[src/rtl/alu_div_sequencer.sv]
// alu_div_sequencer: multi-cycle RV32M DIV/DIVU/REM/REMU sequencer that borrows
// the shared execute-stage ALU while busy, producing one quotient bit per
// iteration by restoring division (LTU compare, then SUB restore when needed).
//
// Ports
//   clk, rst_n          clock, asynchronous active-low reset
//   start, op           request (sampled only when idle); 00 DIV 01 DIVU 10 REM 11 REMU
//   dividend, divisor   rs1 / rs2, captured with start
//   flush               synchronous abort back to idle, result untouched
//   busy                high whenever not idle (ALU mux select)
//   done, result        one-cycle completion pulse and held result
//   alu_op/alu_a/alu_b  operation and operands driven to the shared ALU
//   alu_result, alu_ltu same-cycle ALU difference and unsigned less-than flag
module alu_div_sequencer #(
  parameter int unsigned WIDTH     = 32,
  parameter bit          FAST_SPEC = 1'b1
) (
  input  logic             clk,
  input  logic             rst_n,
  input  logic             start,
  input  logic [1:0]       op,
  input  logic [WIDTH-1:0] dividend,
  input  logic [WIDTH-1:0] divisor,
  input  logic             flush,
  output logic             busy,
  output logic             done,
  output logic [WIDTH-1:0] result,
  output logic [3:0]       alu_op,
  output logic [WIDTH-1:0] alu_a,
  output logic [WIDTH-1:0] alu_b,
  input  logic [WIDTH-1:0] alu_result,
  input  logic             alu_ltu
);

  localparam int unsigned CNT_W = 5;
  localparam logic [3:0]  ALU_ADD = 4'd0;
  localparam logic [3:0]  ALU_SUB = 4'd1;
  localparam logic [3:0]  ALU_LTU = 4'd2;
  localparam logic [WIDTH-1:0] W_MIN  = {1'b1, {(WIDTH-1){1'b0}}};
  localparam logic [WIDTH-1:0] W_ONES = {WIDTH{1'b1}};

  typedef enum logic [1:0] {S_IDLE, S_CMP, S_SUB, S_FIN} state_t;

  state_t             r_state;
  state_t             w_state_nxt;
  logic [WIDTH-1:0]   r_rem;
  logic [WIDTH-1:0]   r_quo;
  logic [WIDTH-1:0]   r_dvd;
  logic [WIDTH-1:0]   r_dsr;
  logic [CNT_W-1:0]   r_cnt;
  logic               r_neg_q;
  logic               r_neg_r;
  logic               r_is_rem;

  // Operand conditioning at capture time
  logic               w_signed;
  logic               w_dvd_neg;
  logic               w_dsr_neg;
  logic [WIDTH-1:0]   w_dvd_abs;
  logic [WIDTH-1:0]   w_dsr_abs;
  logic               w_div_zero;
  logic               w_ovf;
  logic               w_special;
  logic [WIDTH-1:0]   w_shifted;
  logic               w_last;

  assign w_signed   = ~op[0];
  assign w_dvd_neg  = w_signed & dividend[WIDTH-1];
  assign w_dsr_neg  = w_signed & divisor[WIDTH-1];
  assign w_dvd_abs  = w_dvd_neg ? (~dividend + WIDTH'(1)) : dividend;
  assign w_dsr_abs  = w_dsr_neg ? (~divisor + WIDTH'(1)) : divisor;
  assign w_div_zero = (divisor == '0);
  assign w_ovf      = w_signed & (dividend == W_MIN) & (divisor == W_ONES);
  assign w_special  = FAST_SPEC & (w_div_zero | w_ovf);
  assign w_shifted  = {r_rem[WIDTH-2:0], r_dvd[WIDTH-1]};
  assign w_last     = (r_cnt == '0);
  assign busy       = (r_state != S_IDLE);

  // State register
  always_ff @(posedge clk or negedge rst_n) begin
    if (!rst_n) r_state <= S_IDLE;
    else        r_state <= w_state_nxt;
  end

  // Next state and ALU drive
  always_comb begin
    w_state_nxt = r_state;
    alu_op      = ALU_ADD;
    alu_a       = '0;
    alu_b       = '0;
    case (r_state)
      S_IDLE: begin
        if (start) w_state_nxt = w_special ? S_FIN : S_CMP;
      end
      S_CMP: begin
        alu_op = ALU_LTU;
        alu_a  = w_shifted;
        alu_b  = r_dsr;
        if (!alu_ltu)    w_state_nxt = S_SUB;
        else if (w_last) w_state_nxt = S_FIN;
      end
      S_SUB: begin
        alu_op      = ALU_SUB;
        alu_a       = r_rem;
        alu_b       = r_dsr;
        w_state_nxt = w_last ? S_FIN : S_CMP;
      end
      S_FIN: w_state_nxt = S_IDLE;
      default: w_state_nxt = S_IDLE;
    endcase
    if (flush) w_state_nxt = S_IDLE;
  end

  // Datapath: capture, shift/compare, restore, sign fix-up
  always_ff @(posedge clk or negedge rst_n) begin
    if (!rst_n) begin
      r_rem    <= '0;
      r_quo    <= '0;
      r_dvd    <= '0;
      r_dsr    <= '0;
      r_cnt    <= '0;
      r_neg_q  <= 1'b0;
      r_neg_r  <= 1'b0;
      r_is_rem <= 1'b0;
      done     <= 1'b0;
      result   <= '0;
    end else begin
      done <= 1'b0;
      if (!flush) begin
        case (r_state)
          S_IDLE: begin
            if (start) begin
              r_dvd    <= w_dvd_abs;
              r_dsr    <= w_dsr_abs;
              r_cnt    <= CNT_W'(WIDTH - 1);
              r_is_rem <= op[1];
              if (w_special) begin
                // Raw results, no sign correction
                r_neg_q <= 1'b0;
                r_neg_r <= 1'b0;
                r_quo   <= w_div_zero ? W_ONES : W_MIN;
                r_rem   <= w_div_zero ? dividend : '0;
              end else begin
                r_neg_q <= w_dvd_neg ^ w_dsr_neg;
                r_neg_r <= w_dvd_neg;
                r_quo   <= '0;
                r_rem   <= '0;
              end
            end
          end
          S_CMP: begin
            r_rem <= w_shifted;
            r_dvd <= {r_dvd[WIDTH-2:0], 1'b0};
            r_quo <= {r_quo[WIDTH-2:0], ~alu_ltu};
            if (alu_ltu && !w_last) r_cnt <= r_cnt - CNT_W'(1);
          end
          S_SUB: begin
            r_rem <= alu_result;
            if (!w_last) r_cnt <= r_cnt - CNT_W'(1);
          end
          S_FIN: begin
            if (r_is_rem) result <= r_neg_r ? (~r_rem + WIDTH'(1)) : r_rem;
            else          result <= r_neg_q ? (~r_quo + WIDTH'(1)) : r_quo;
            done <= 1'b1;
          end
          default: ;
        endcase
      end
    end
  end

endmodule

[config.mk]
export PLATFORM = ihp-sg13g2
export DESIGN_NAME = alu_div_sequencer
export DESIGN_NICKNAME = d
export VERILOG_FILES = /design/src/rtl/alu_div_sequencer.sv
export SDC_FILE = /design/constraint.sdc
export NUM_CORES = 1
export LEC_CHECK = 0
export BUFFER_PORTS_ARGS = -buffer_cell sg13g2_buf_2
export CORE_ASPECT_RATIO = 0.5
export CORE_MARGIN = 25
export CORE_UTILIZATION = 51
export CTS_CLUSTER_SIZE = 7
export DETAILED_ROUTE_END_ITERATION = 7
export GPL_TIMING_DRIVEN = 1
export PLACE_DENSITY = 0.74
export SLEW_MARGIN = 15
export SYNTH_ARGS = -nofsm -noshare
export SYNTH_HDL_FRONTEND = slang
export SYNTH_SLANG_ARGS = --single-unit
[constraint.sdc]
create_clock -name clk -period 3.7 [get_ports clk]
set_input_delay 1.11 -clock clk [delete_from_list [all_inputs] [get_ports clk]]
set_output_delay 1.11 -clock clk [all_outputs]
set_load 0.01 [all_outputs]
* Yosys cells after proc, flatten, opt, wreduce, memory -nomap -nowiden
Index checks and enable logic that the tools add are counted.
Cells by class: $add $sub $neg 5, equal/unequal tests 10, bitwise operators 13, reductions and logical operators 15, muxes and demuxes 33
Operators with widths (number):
- $mux W32 | 12
- $pmux W32 S2 | 3
- $add A32 B1 Y32 const B | 4
- $not A32 Y32 | 4
- $pmux W32 S3 | 1
- $eq A32 B32 Y1 const B | 2
- $logic_not A32 Y1 | 1
- $mux W31 | 1
- $mux W5 | 3
- $pmux W5 S3 | 1
- $mux W2 | 6
- $reduce_and A3 Y1 | 3
- $pmux W2 S4 | 1
- $ne A2 B2 Y1 const B | 3
- $logic_not A5 Y1 | 1
- $reduce_and A5 Y1 | 1
- $sub A5 B1 Y5 const B | 1
- $and A1 B1 Y1 | 4
- $eq A2 B2 Y1 const B | 2
- $mux W1 | 4
- $ne A4 B4 Y1 const B | 1
- $pmux W2 S2 | 1
- $reduce_and A2 Y1 | 2
- $reduce_bool A2 Y1 | 2
- 10 further kinds | 12
Word-level totals: register bits after elaboration 171, logic and storage cells 87, output and inout port bits 102

* Longest topological paths before layout
Gate-level depths: netlist (run 1).
depth in word-level cells 8, gate-level depth with buffers 11, mapped depth without buffers 7

* Worst setup path before layout (run 1)
No wires, ideal clock.
path type input port to flip-flop, start point input port divisor[14], end point register r_rem[10], path slack 1.165 ns, setup time 0.121 ns, data required time 3.579 ns, stages 10, data arrival time 2.414 ns, buffers on the path 4, cells stage by stage buf_4 > or4_1 > buf_2 > nor4_1 > nand3_1 > buf_4 > nor4_2 > buf_8 > a221oi_1 > nor2_1
Between the ends: word-level cells in the longest chain between the ends 6
RTL lines:
- from (decl) | line 23 | input logic [WIDTH-1:0] divisor,
- $eq A32 B32 Y1 | line 73 | assign w_ovf = w_signed & (dividend == W_MIN) & (divisor == W_ONES);
- $and A1 B1 Y1 | line 73
- $or A1 B1 Y1 | line 74 | assign w_special = FAST_SPEC & (w_div_zero | w_ovf);
- $mux W32 (*) | line 137 | if (w_special) begin
- $mux W32 (*) | line 132 | if (start) begin
- $pmux W32 S3 (*) | line 130 | case (r_state)
- to (signal assigned) | line 142 | r_rem <= w_div_zero ? dividend : '0;
- to (signal assigned) | line 152 | r_rem <= w_shifted;
- to (signal assigned) | line 158 | r_rem <= alu_result;
- to (decl) | line 46 | logic [WIDTH-1:0] r_rem;
Every way passes the cells marked *; elsewhere a longest branch is shown, timed or not. The select of a mux whose other input is x is not followed. A chain may end at the register's enable or synchronous reset.

* Worst setup path in the final report (run 1)
start point register r_state[1], end point output port alu_a[23]
Between the ends: word-level cells in the longest chain between the ends 2
RTL lines:
- from (decl) | line 44 | state_t r_state;
- from (signal assigned) | line 82 | else r_state <= w_state_nxt;
- $eq A2 B2 Y1 or $eq A2 B1 Y1 (tied branches) | line 91 | case (r_state)
- $pmux W32 S2 (*) | line 91
- to (decl) | line 29 | output logic [WIDTH-1:0] alu_a,
Every way passes the cells marked *; elsewhere a longest branch is shown, timed or not.

==> results of run 1 <==
## logic make-up after synthesis
kind of cell           Yosys count  synth area share [%]
other                            1                0.0346
flip-flops                     171                  40.0
multiplexers                    13                  1.13
buffers and inverters          253                  8.98
AND/OR/NAND/NOR                544                  23.0
AO/OA/AOI/OAI                  403                  19.9
XOR/XNOR                       101                  6.99
## worst min-delay path by stage
stage	from	endpoint	slack, ns	depth (start not counted)
floorplan	r_dsr[10]	r_dsr[10]	0.26	2
global placement	r_dsr[14]	r_dsr[14]	0.27	2
detailed placement	r_dsr[9]	r_dsr[9]	0.28	2
CTS	r_dsr[9]	r_dsr[9]	0.28	2
global route	r_dsr[23]	r_dsr[23]	0.29	2
finish	r_dsr[19]	r_dsr[19]	0.28	2
## final cells by class
cell class	count	share of cell area (%)
multi-input cells	1061	43.1
flip-flops and latches	171	33.7
tie cells	2	0.0584
inverters	76	1.67
clock buffers	49	8.95
clock inverters	11	0.241
repair buffers	369	12.3
## Yosys cell counts, types with 39 or more instances
master	instances	share of area (%)
nand2_1	145	5.0
a21o_1	40	2.4
a22oi_1	62	3.2
dfrbpq_1	171	40
a221oi_1	46	3.2
xor2_1	43	3.0
o21ai_1	177	7.7
nor2_1	117	4.1
and2_1	46	2.0
inv_1	75	1.9
or2_1	54	2.3
a21oi_1	78	3.4
xnor2_1	58	4.0
nor3_1	39	1.7
buf_1	158	5.5
## flip-flops by register name, summed over array words and instances (netlist names), 2 cells and up
name,count
r_dvd,32
r_cnt,5
r_rem,32
r_state,2
r_quo,32
result,32
r_dsr,32
## report_power, final
part,total (W),switching (W),internal [W]
clock,0.00265,0.000728,0.00193
combinational,0.00119,0.000688,0.000499
sequential,0.00321,0.000210,0.00300
## critical path, stage by stage, from the launching register on
cell	delay, ns
dfrbpq_1	0.21
inv_2	0.05
nand2_1	0.08
inv_1	0.05
buf_1	0.20
buf_1	0.23
buf_1	0.22
buf_1	0.21
a22oi_1	0.13
inv_1	0.05
buf_2	0.08
## layer usage
metal | vias up | part of all wire, % | track usage (%)
Metal1 | 5723 | - | -
Metal2 | 5395 | 51 | 26.9
Metal3 | 551 | 42 | 15.9
Metal4 | 11 | 6.0 | 0.328
Metal5 | - | 0.17 | 0
## stage by stage
step	hold slack [ns]	total power [W]	setup slack (ns)
3_3_place_gp	0.272	0.00435	0.649
2_1_floorplan	0.261	0.00389	1.17
6_report	0.281	0.00705	0.780
4_1_cts	0.282	0.00705	0.773
3_5_place_dp	0.277	0.00439	0.568
5_1_grt	0.291	0.00729	0.612
==> impl_metrics.yaml, run 1 <==
run_status:
  status: "complete, but fails checks"
  violations: "max-fanout violations"
clocking:
  cts_buffers: 49
  cts_buffer_depth: 3
  ctsHoldBuffers: 0
  h-tree-depth: 5
  cts_sinks: 171
  clk_pin_slew_ns: 0.02
  clockRootBuffer: "buf_16"
  ctsResizeCount: 0
  post-cts-setup-buffers: 0
  cts_tree: "done"
  clock_latency_ns: 0.30
synth:
  synth_flop_cell: "dfrbpq_1"
  yosys_warnings: 1
  syn-instance-count: 1486
  netlist_area_um2: 21000
  ys_seq_area_share_pct: 40.0
  ys_ff_latch: 171
  synth_area_per_cell_um2: 14.1
  synth_cell_types: 35
floorplan:
  tap_cells: 0
  ios: 205
  dieWidth_um: 337
  dieArea_um2: 65100
  die_h_um: 193
  rows: 37
  design.core.area_um2: 40000
  start_util_pct: 52.4
finish:
  layout_commonest_cell: "buf_2"
  nFillCells: 2039
  syn2layout_area_growth_pct: 18.5
  fin_cells: 1739
  finalInstanceArea_um2: 24800
  diodes: 0
  multiInputGateArea_um2: 10700
  seq_area_um2: 8380
  utilization_pct: 62.1
  layout.nets: 1833
  drive_above_1_share_pct: 15.1
  final_cell_mix: "204 x buf_2, 177 x o21ai_1, 171 x dfrbpq_1"
routing:
  vias: 11700
  wl_metal2_um: 27300
  wl_metal3_um: 22600
  metal4_length_um: 3170
  postRouteAntennaNets: 0
  drt_iter0_markers: 1055
  drc: 0
  vias_per_cell: 6.72
  drt_pass1_iterations: 5
  drt_wl_total_um: 53100
  routedWlPerCell_um: 30.6
timing:
  setup_viol: 0
  relSlewSlack_pct: 76.0
  skew_ns: 0.0100
  rsz0062_at_grt: "false"
  slew_viol_final: 0
  final-hold-violation-count: 0
  setup-tns-final_ns: 0
  fmax_mhz: 342
  fin_crit_ns: 2.92
  post-route-period-util_pct: 78.9
  drv_fanout: 1
  tightest_slew_ns: 0.603
critical_path:
  crit_start: "r_state[1]"
  critPathLaunchType: "flop"
  reg2reg_depth: 9
  cp_max_fo: 8
  crit_end: "alu_a[23]"
  cp.required_ns: 2.59
  worst-r2r-setup-slack_ns: 1.60
  endpoint_kind: "output port"
  r2r-start: "r_state[0]"
  critPathKind: "flop to output port"
  cp.arrival_ns: 1.81
  r2r-end: "r_dsr[24]"
place:
  dp_cells: 1679
  place_area_um2: 22600
  dpl.hpwl_um: 41900
  port_buffers: 202
  gp_congestion: 0.552
global_route:
  grt_pass1_wl_um: 79700
  grt_antenna_before_repair: 0
  grt_pass1_vias: 11300
  grt_max_degree: 17
  grt_use_total_pct: 10.5
  overflow: 0
power:
  leakage_nw: 1130
  peakVddDrop_mv: 5.81
  p_per_area_nw_per_um2: 284
run:
  cap_viol_max_count: 0
min_path:
  min_path_type: "flop to flop"
Power figures use the tool's default switching activity.
==> run 2: changes to the inputs <==
PLACE_DENSITY = 0.77   (was 0.74)
clock period = 2.6 ns   (was 3.7 ns; I/O delays follow)
==> run 2 against run 1 <==
Effect of this change: the flow still finishes with violations (max-fanout violations); final cell count is 0.98% higher; setup slack got worse by 0.55 ns; flip-flop and latch count is the same; critical path depth shrank 2; first-iteration DRC count fell by 10%; register-to-register slack got worse by 0.99 ns; count of clock-buffer cells in the layout unchanged; via count rose by 1.2%; routed wire length barely moved; sequential share of layout area shrank 0.20 points.
==> impl_metrics.yaml, run 2 (same netlist as run 1, synthesis figures left out) <==
critical_path:
  critPathKind: "flop to output port"
  path_delay_family: "buffers and inverters"
  cpMostUsedCell: "buf_1"
  cp_max_fo: 8
  crit_buf_inv: 6
  cp.required_ns: 1.82
  crit_slowest_cell: "dfrbpq_1"
  reg2reg_depth: 7
  worst-r2r-setup-slack_ns: 0.61
  critical_path.max_stage_delay_ns: 0.27
  r2r-end: "result[31]"
  r2r-start: "r_quo[8]"
  endpoint_kind: "output port"
  critPathLaunchType: "flop"
  cp.arrival_ns: 1.59
  path_cells: "inv_2 > nor2_1 > buf_1 > buf_1 > buf_1 > a22oi_1 > inv_1 > buf_2"
routing:
  drt_wl_total_um: 53200
  routedWlPerCell_um: 30.3
  wl_metal3_um: 21700
  drt_iter0_markers: 947
  vias: 11800
  wl_metal2_um: 27800
  drc: 0
  vias_per_cell: 6.73
  metal4_length_um: 3580
  drt_pass1_iterations: 5
  postRouteAntennaNets: 0
floorplan:
  design.core.area_um2: 40000
  dieWidth_um: 337
  dieArea_um2: 65100
  tap_cells: 0
  rows: 37
  start_util_pct: 52.4
  ios: 205
  die_h_um: 193
timing:
  hold_slack_ns: 0.278
  post-route-period-util_pct: 91.0
  fin_crit_ns: 2.37
  rsz0062_at_grt: "false"
  setup-tns-final_ns: 0
  drv_fanout: 1
  slew_viol_final: 0
  tightest_slew_ns: 0.543
  setup_viol: 0
  relSlewSlack_pct: 78.3
  fmax_mhz: 423
  final-hold-violation-count: 0
  skew_ns: 0.00685
finish:
  layout.nets: 1850
  diodes: 0
  final_cell_mix: "210 x buf_2, 177 x o21ai_1, 175 x buf_1"
  syn2layout_area_growth_pct: 19.2
  drive_above_1_share_pct: 15.3
  layout_commonest_cell: "buf_2"
run_status:
  status: "complete, but fails checks"
  violations: "max-fanout violations"
clocking:
  cts_tree: "done"
  post-cts-setup-buffers: 0
  cts_buffer_depth: 3
  clockRootBuffer: "buf_16"
  clk_pin_slew_ns: 0.02
  ctsResizeCount: 0
  cts_sinks: 171
  clock_latency_ns: 0.29
  ctsHoldBuffers: 0
  h-tree-depth: 5
  cts_buffers: 49
global_route:
  grt_use_total_pct: 10.6
  overflow: 0
  grt_antenna_before_repair: 0
  grt_pass1_vias: 11500
  grt_max_degree: 17
  grt_pass1_wl_um: 80900
power:
  p_per_area_nw_per_um2: 402
  leakage_nw: 1120
  peakVddDrop_mv: 4.20
place:
  gp_congestion: 0.528
  dpl.hpwl_um: 42000
  port_buffers: 202
min_path:
  holdPathEnd: "r_dsr[19]"
  min_path_type: "flop to flop"
  hold_depth: 2
  hp-start: "r_dsr[19]"
run:
  cap_viol_max_count: 0
==> run 2: power breakdown <==
| group | internal (W) | switching [W] |
|---|---|---|
| combinational | 0.000712 | 0.000976 |
| sequential | 0.00427 | 0.000305 |
| clock | 0.00274 | 0.00105 |
| total | 0.00772 | 0.00233 |
==> run 2: worst reg2reg max path, stage delays in order (launching register included) <==
cell	delay [ns]
dfrbpq_1	0.22
or3_1	0.22
nor4_2	0.32
nand4_1	0.51
buf_1	0.17
o21ai_1	0.13
xor2_1	0.10
a221oi_1	0.16
==> run 2: layout make-up <==
type	count	area [µm²]
timing repair buffer	386	3200
inverter	76	415
sequential	171	8380
clock inverter	11	59.9
multi-input combinational	1061	10700
fill	2048	15000
tie	2	14.5
clock buffer	49	2220
==> run 2: how the worst max path moves through the flow <==
stage                     start  slack [ns]         to  cells past startpoint
detailed placement  divisor[14]        0.13  r_rem[31]                      9
finish               r_state[1]        0.23   alu_a[3]                      8
global route         r_state[1]        0.11   alu_a[4]                      8
global placement    divisor[14]        0.24  r_rem[29]                      9
CTS                  r_state[1]        0.24  alu_b[16]                      8
floorplan           divisor[14]        0.40  r_rem[10]                     10
==> run 2: routing by layer <==
layer	GRT usage, %	vias to the layer above	share of wire, %
Metal5	0.0210	-	0.13
Metal1	-	5754	-
Metal3	15.4	601	41
Metal4	0.523	6	6.7
Metal2	27.9	5462	52
==> run 2: metrics by stage <==
| step | power [W] | std cells | instance area [µm²] | setup WS (ns) | util (%) |
|---|---|---|---|---|---|
| 6_report | 0.0100 | 1756 | 25000 | 0.234 | 62.5 |
| 5_1_grt | 0.0104 | 1756 | 25000 | 0.105 | 62.5 |
| 4_1_cts | 0.0101 | 1756 | 25000 | 0.242 | 62.5 |
| 3_5_place_dp | 0.00625 | 1696 | 22700 | 0.126 | 56.7 |
| 3_3_place_gp | 0.00619 | 1696 | 22700 | 0.242 | 56.7 |
| 2_1_floorplan | 0.00554 | 1487 | 21000 | 0.395 | - |
==> run 3: changes to the inputs <==
==> constraint.sdc (replaced) <==
create_clock -name clk -period 2.6 [get_ports clk]
set_input_delay 0.26 -clock clk [delete_from_list [all_inputs] [get_ports clk]]
set_output_delay 0.26 -clock clk [all_outputs]
set_load 0.01 [all_outputs]
==> run 3 against run 2 <==
Effect of this change: the flow still finishes with violations (max-fanout violations); sequential share of layout area is 0.061 points higher; count of clock-buffer cells in the layout unchanged; flip-flop and latch count unchanged; clock skew up 0.0051 ns; non-clock buffer count decreased by 10; via count rose by 0.31%; design area is 0.18% lower; setup slack gained 0.29 ns; utilization shrank 0.11 points; critical path depth did not move; final cell count decreased by 0.57%.
==> impl_metrics.yaml, run 3 (same netlist as run 1, synthesis figures left out) <==
timing:
  drv_fanout: 1
  fmax_mhz: 482
  slew_viol_final: 0
  tightest_slew_ns: 0.557
  final-hold-violation-count: 0
  relSlewSlack_pct: 77.8
  post-route-worst-setup-slack_ns: 0.523
  fin_crit_ns: 2.08
  setup_viol: 0
  post-route-period-util_pct: 79.9
  rsz0062_at_grt: "false"
  setup-tns-final_ns: 0
  skew_ns: 0.0120
global_route:
  grt_antenna_before_repair: 0
  grt_pass1_wl_um: 80400
  grt_max_degree: 17
  grt_pass1_vias: 11400
  overflow: 0
  grt_use_total_pct: 10.5
floorplan:
  ios: 205
  tap_cells: 0
  rows: 37
  start_util_pct: 52.4
  dieArea_um2: 65100
  die_h_um: 193
  dieWidth_um: 337
  design.core.area_um2: 40000
routing:
  drt_iter0_markers: 1134
  routedWlPerCell_um: 30.4
  drc: 0
  drt_wl_total_um: 53000
  vias: 11900
  postRouteAntennaNets: 0
  vias_per_cell: 6.79
  drt_pass1_iterations: 5
critical_path:
  r2r-start: "r_state[0]"
  cp_max_fo: 8
  path_cells: "buf_1 > nor2_1 > or2_1 > buf_1 > buf_1 > buf_1 > and2_1 > buf_2"
  reg2reg_depth: 9
  cp.required_ns: 2.34
  crit_end: "alu_b[11]"
  critical_path.max_stage_delay_ns: 0.25
  crit_slowest_cell: "dfrbpq_1"
  cpMostUsedCell: "buf_1"
  cp.arrival_ns: 1.82
  r2r-end: "r_rem[10]"
  critPathLaunchType: "flop"
  crit_start: "r_state[0]"
  endpoint_kind: "output port"
  worst-r2r-setup-slack_ns: 0.65
  critPathKind: "flop to output port"
min_path:
  min_path_type: "primary input to flop"
clocking:
  cts_tree: "done"
  cts_sinks: 171
  h-tree-depth: 5
  cts_buffer_depth: 3
  clk_pin_slew_ns: 0.02
  ctsResizeCount: 0
  clockRootBuffer: "buf_16"
  cts_buffers: 49
  ctsHoldBuffers: 0
  post-cts-setup-buffers: 0
  clock_latency_ns: 0.30
run:
  cap_viol_max_count: 0
place:
  port_buffers: 202
  place_area_um2: 22700
  pre_cts_slack_ns: 0.434
  gp_congestion: 0.539
  dpl.hpwl_um: 42000
power:
  leakage_nw: 1120
  p_per_area_nw_per_um2: 403
  peakVddDrop_mv: 14.3
finish:
  finalInstanceArea_um2: 24900
  drive_above_1_share_pct: 15.3
  layout.nets: 1840
  seq_area_um2: 8380
  utilization_pct: 62.3
  diodes: 0
  layout_commonest_cell: "buf_2"
  final_cell_mix: "207 x buf_2, 177 x o21ai_1, 171 x dfrbpq_1"
  multiInputGateArea_um2: 10700
  nFillCells: 2026
  syn2layout_area_growth_pct: 19.0
run_status:
  status: "complete, but fails checks"
  violations: "max-fanout violations"
[run 3: cell types whose count changed in the layout (fill, tap and decap cells not counted), sizes merged]
cell,delta
buf,-10
[run 3: how the worst min path moves through the flow]
| stage | slack (ns) | end | start | depth (start not counted) |
|---|---|---|---|---|
| 6_report | 0.18 | r_is_rem | op[1] | 3 |
| 5_1_grt | 0.15 | r_is_rem | op[1] | 3 |
| 4_1_cts | 0.14 | r_is_rem | op[1] | 3 |
| 3_5_place_dp | 0.28 | result[5] | result[5] | 2 |
| 3_3_place_gp | 0.27 | r_dsr[24] | r_dsr[24] | 2 |
| 2_1_floorplan | 0.26 | r_dsr[10] | r_dsr[10] | 2 |
[run 3: per-stage QoR]
step | hold WS [ns] | instances | power [W]
2_1_floorplan | 0.261 | 1487 | 0.00554
3_3_place_gp | 0.272 | 1686 | 0.00619
3_5_place_dp | 0.277 | 1686 | 0.00625
4_1_cts | 0.144 | 1746 | 0.0100
5_1_grt | 0.149 | 1746 | 0.0104
6_report | 0.185 | 1746 | 0.0100
[run 3: per-layer routing]
metal	GRT usage, %	wire length, µm	share of wire [%]
Metal4	0.194	3340	6.3
Metal5	0.126	199	0.38
Metal3	15.3	21700	41
Metal2	27.8	27800	52
[run 3: final cells by class]
cell class	count	area share, %
multi-input cells	1061	42.9
flip-flops and latches	171	33.6
repair buffers	376	12.6
clock buffers	49	8.91
inverters	76	1.67
clock inverters	11	0.240
tie cells	2	0.0582
[run 3: worst max-delay path: cells and delay by family (launching register included)]
family                 cells  cell delay [ns]
DFF                        1             0.25
buffers and inverters      5             0.84
and+or+nand+nor            3             0.44
[run 3: report_power, final]
| part | total [W] | switching [W] | internal, W |
|---|---|---|---|
| Sequential | 0.00457 | 0.000307 | 0.00427 |
| Combinational | 0.00169 | 0.000974 | 0.000711 |
| Clock | 0.00379 | 0.00104 | 0.00274 |
| Total | 0.0100 | 0.00233 | 0.00772 |
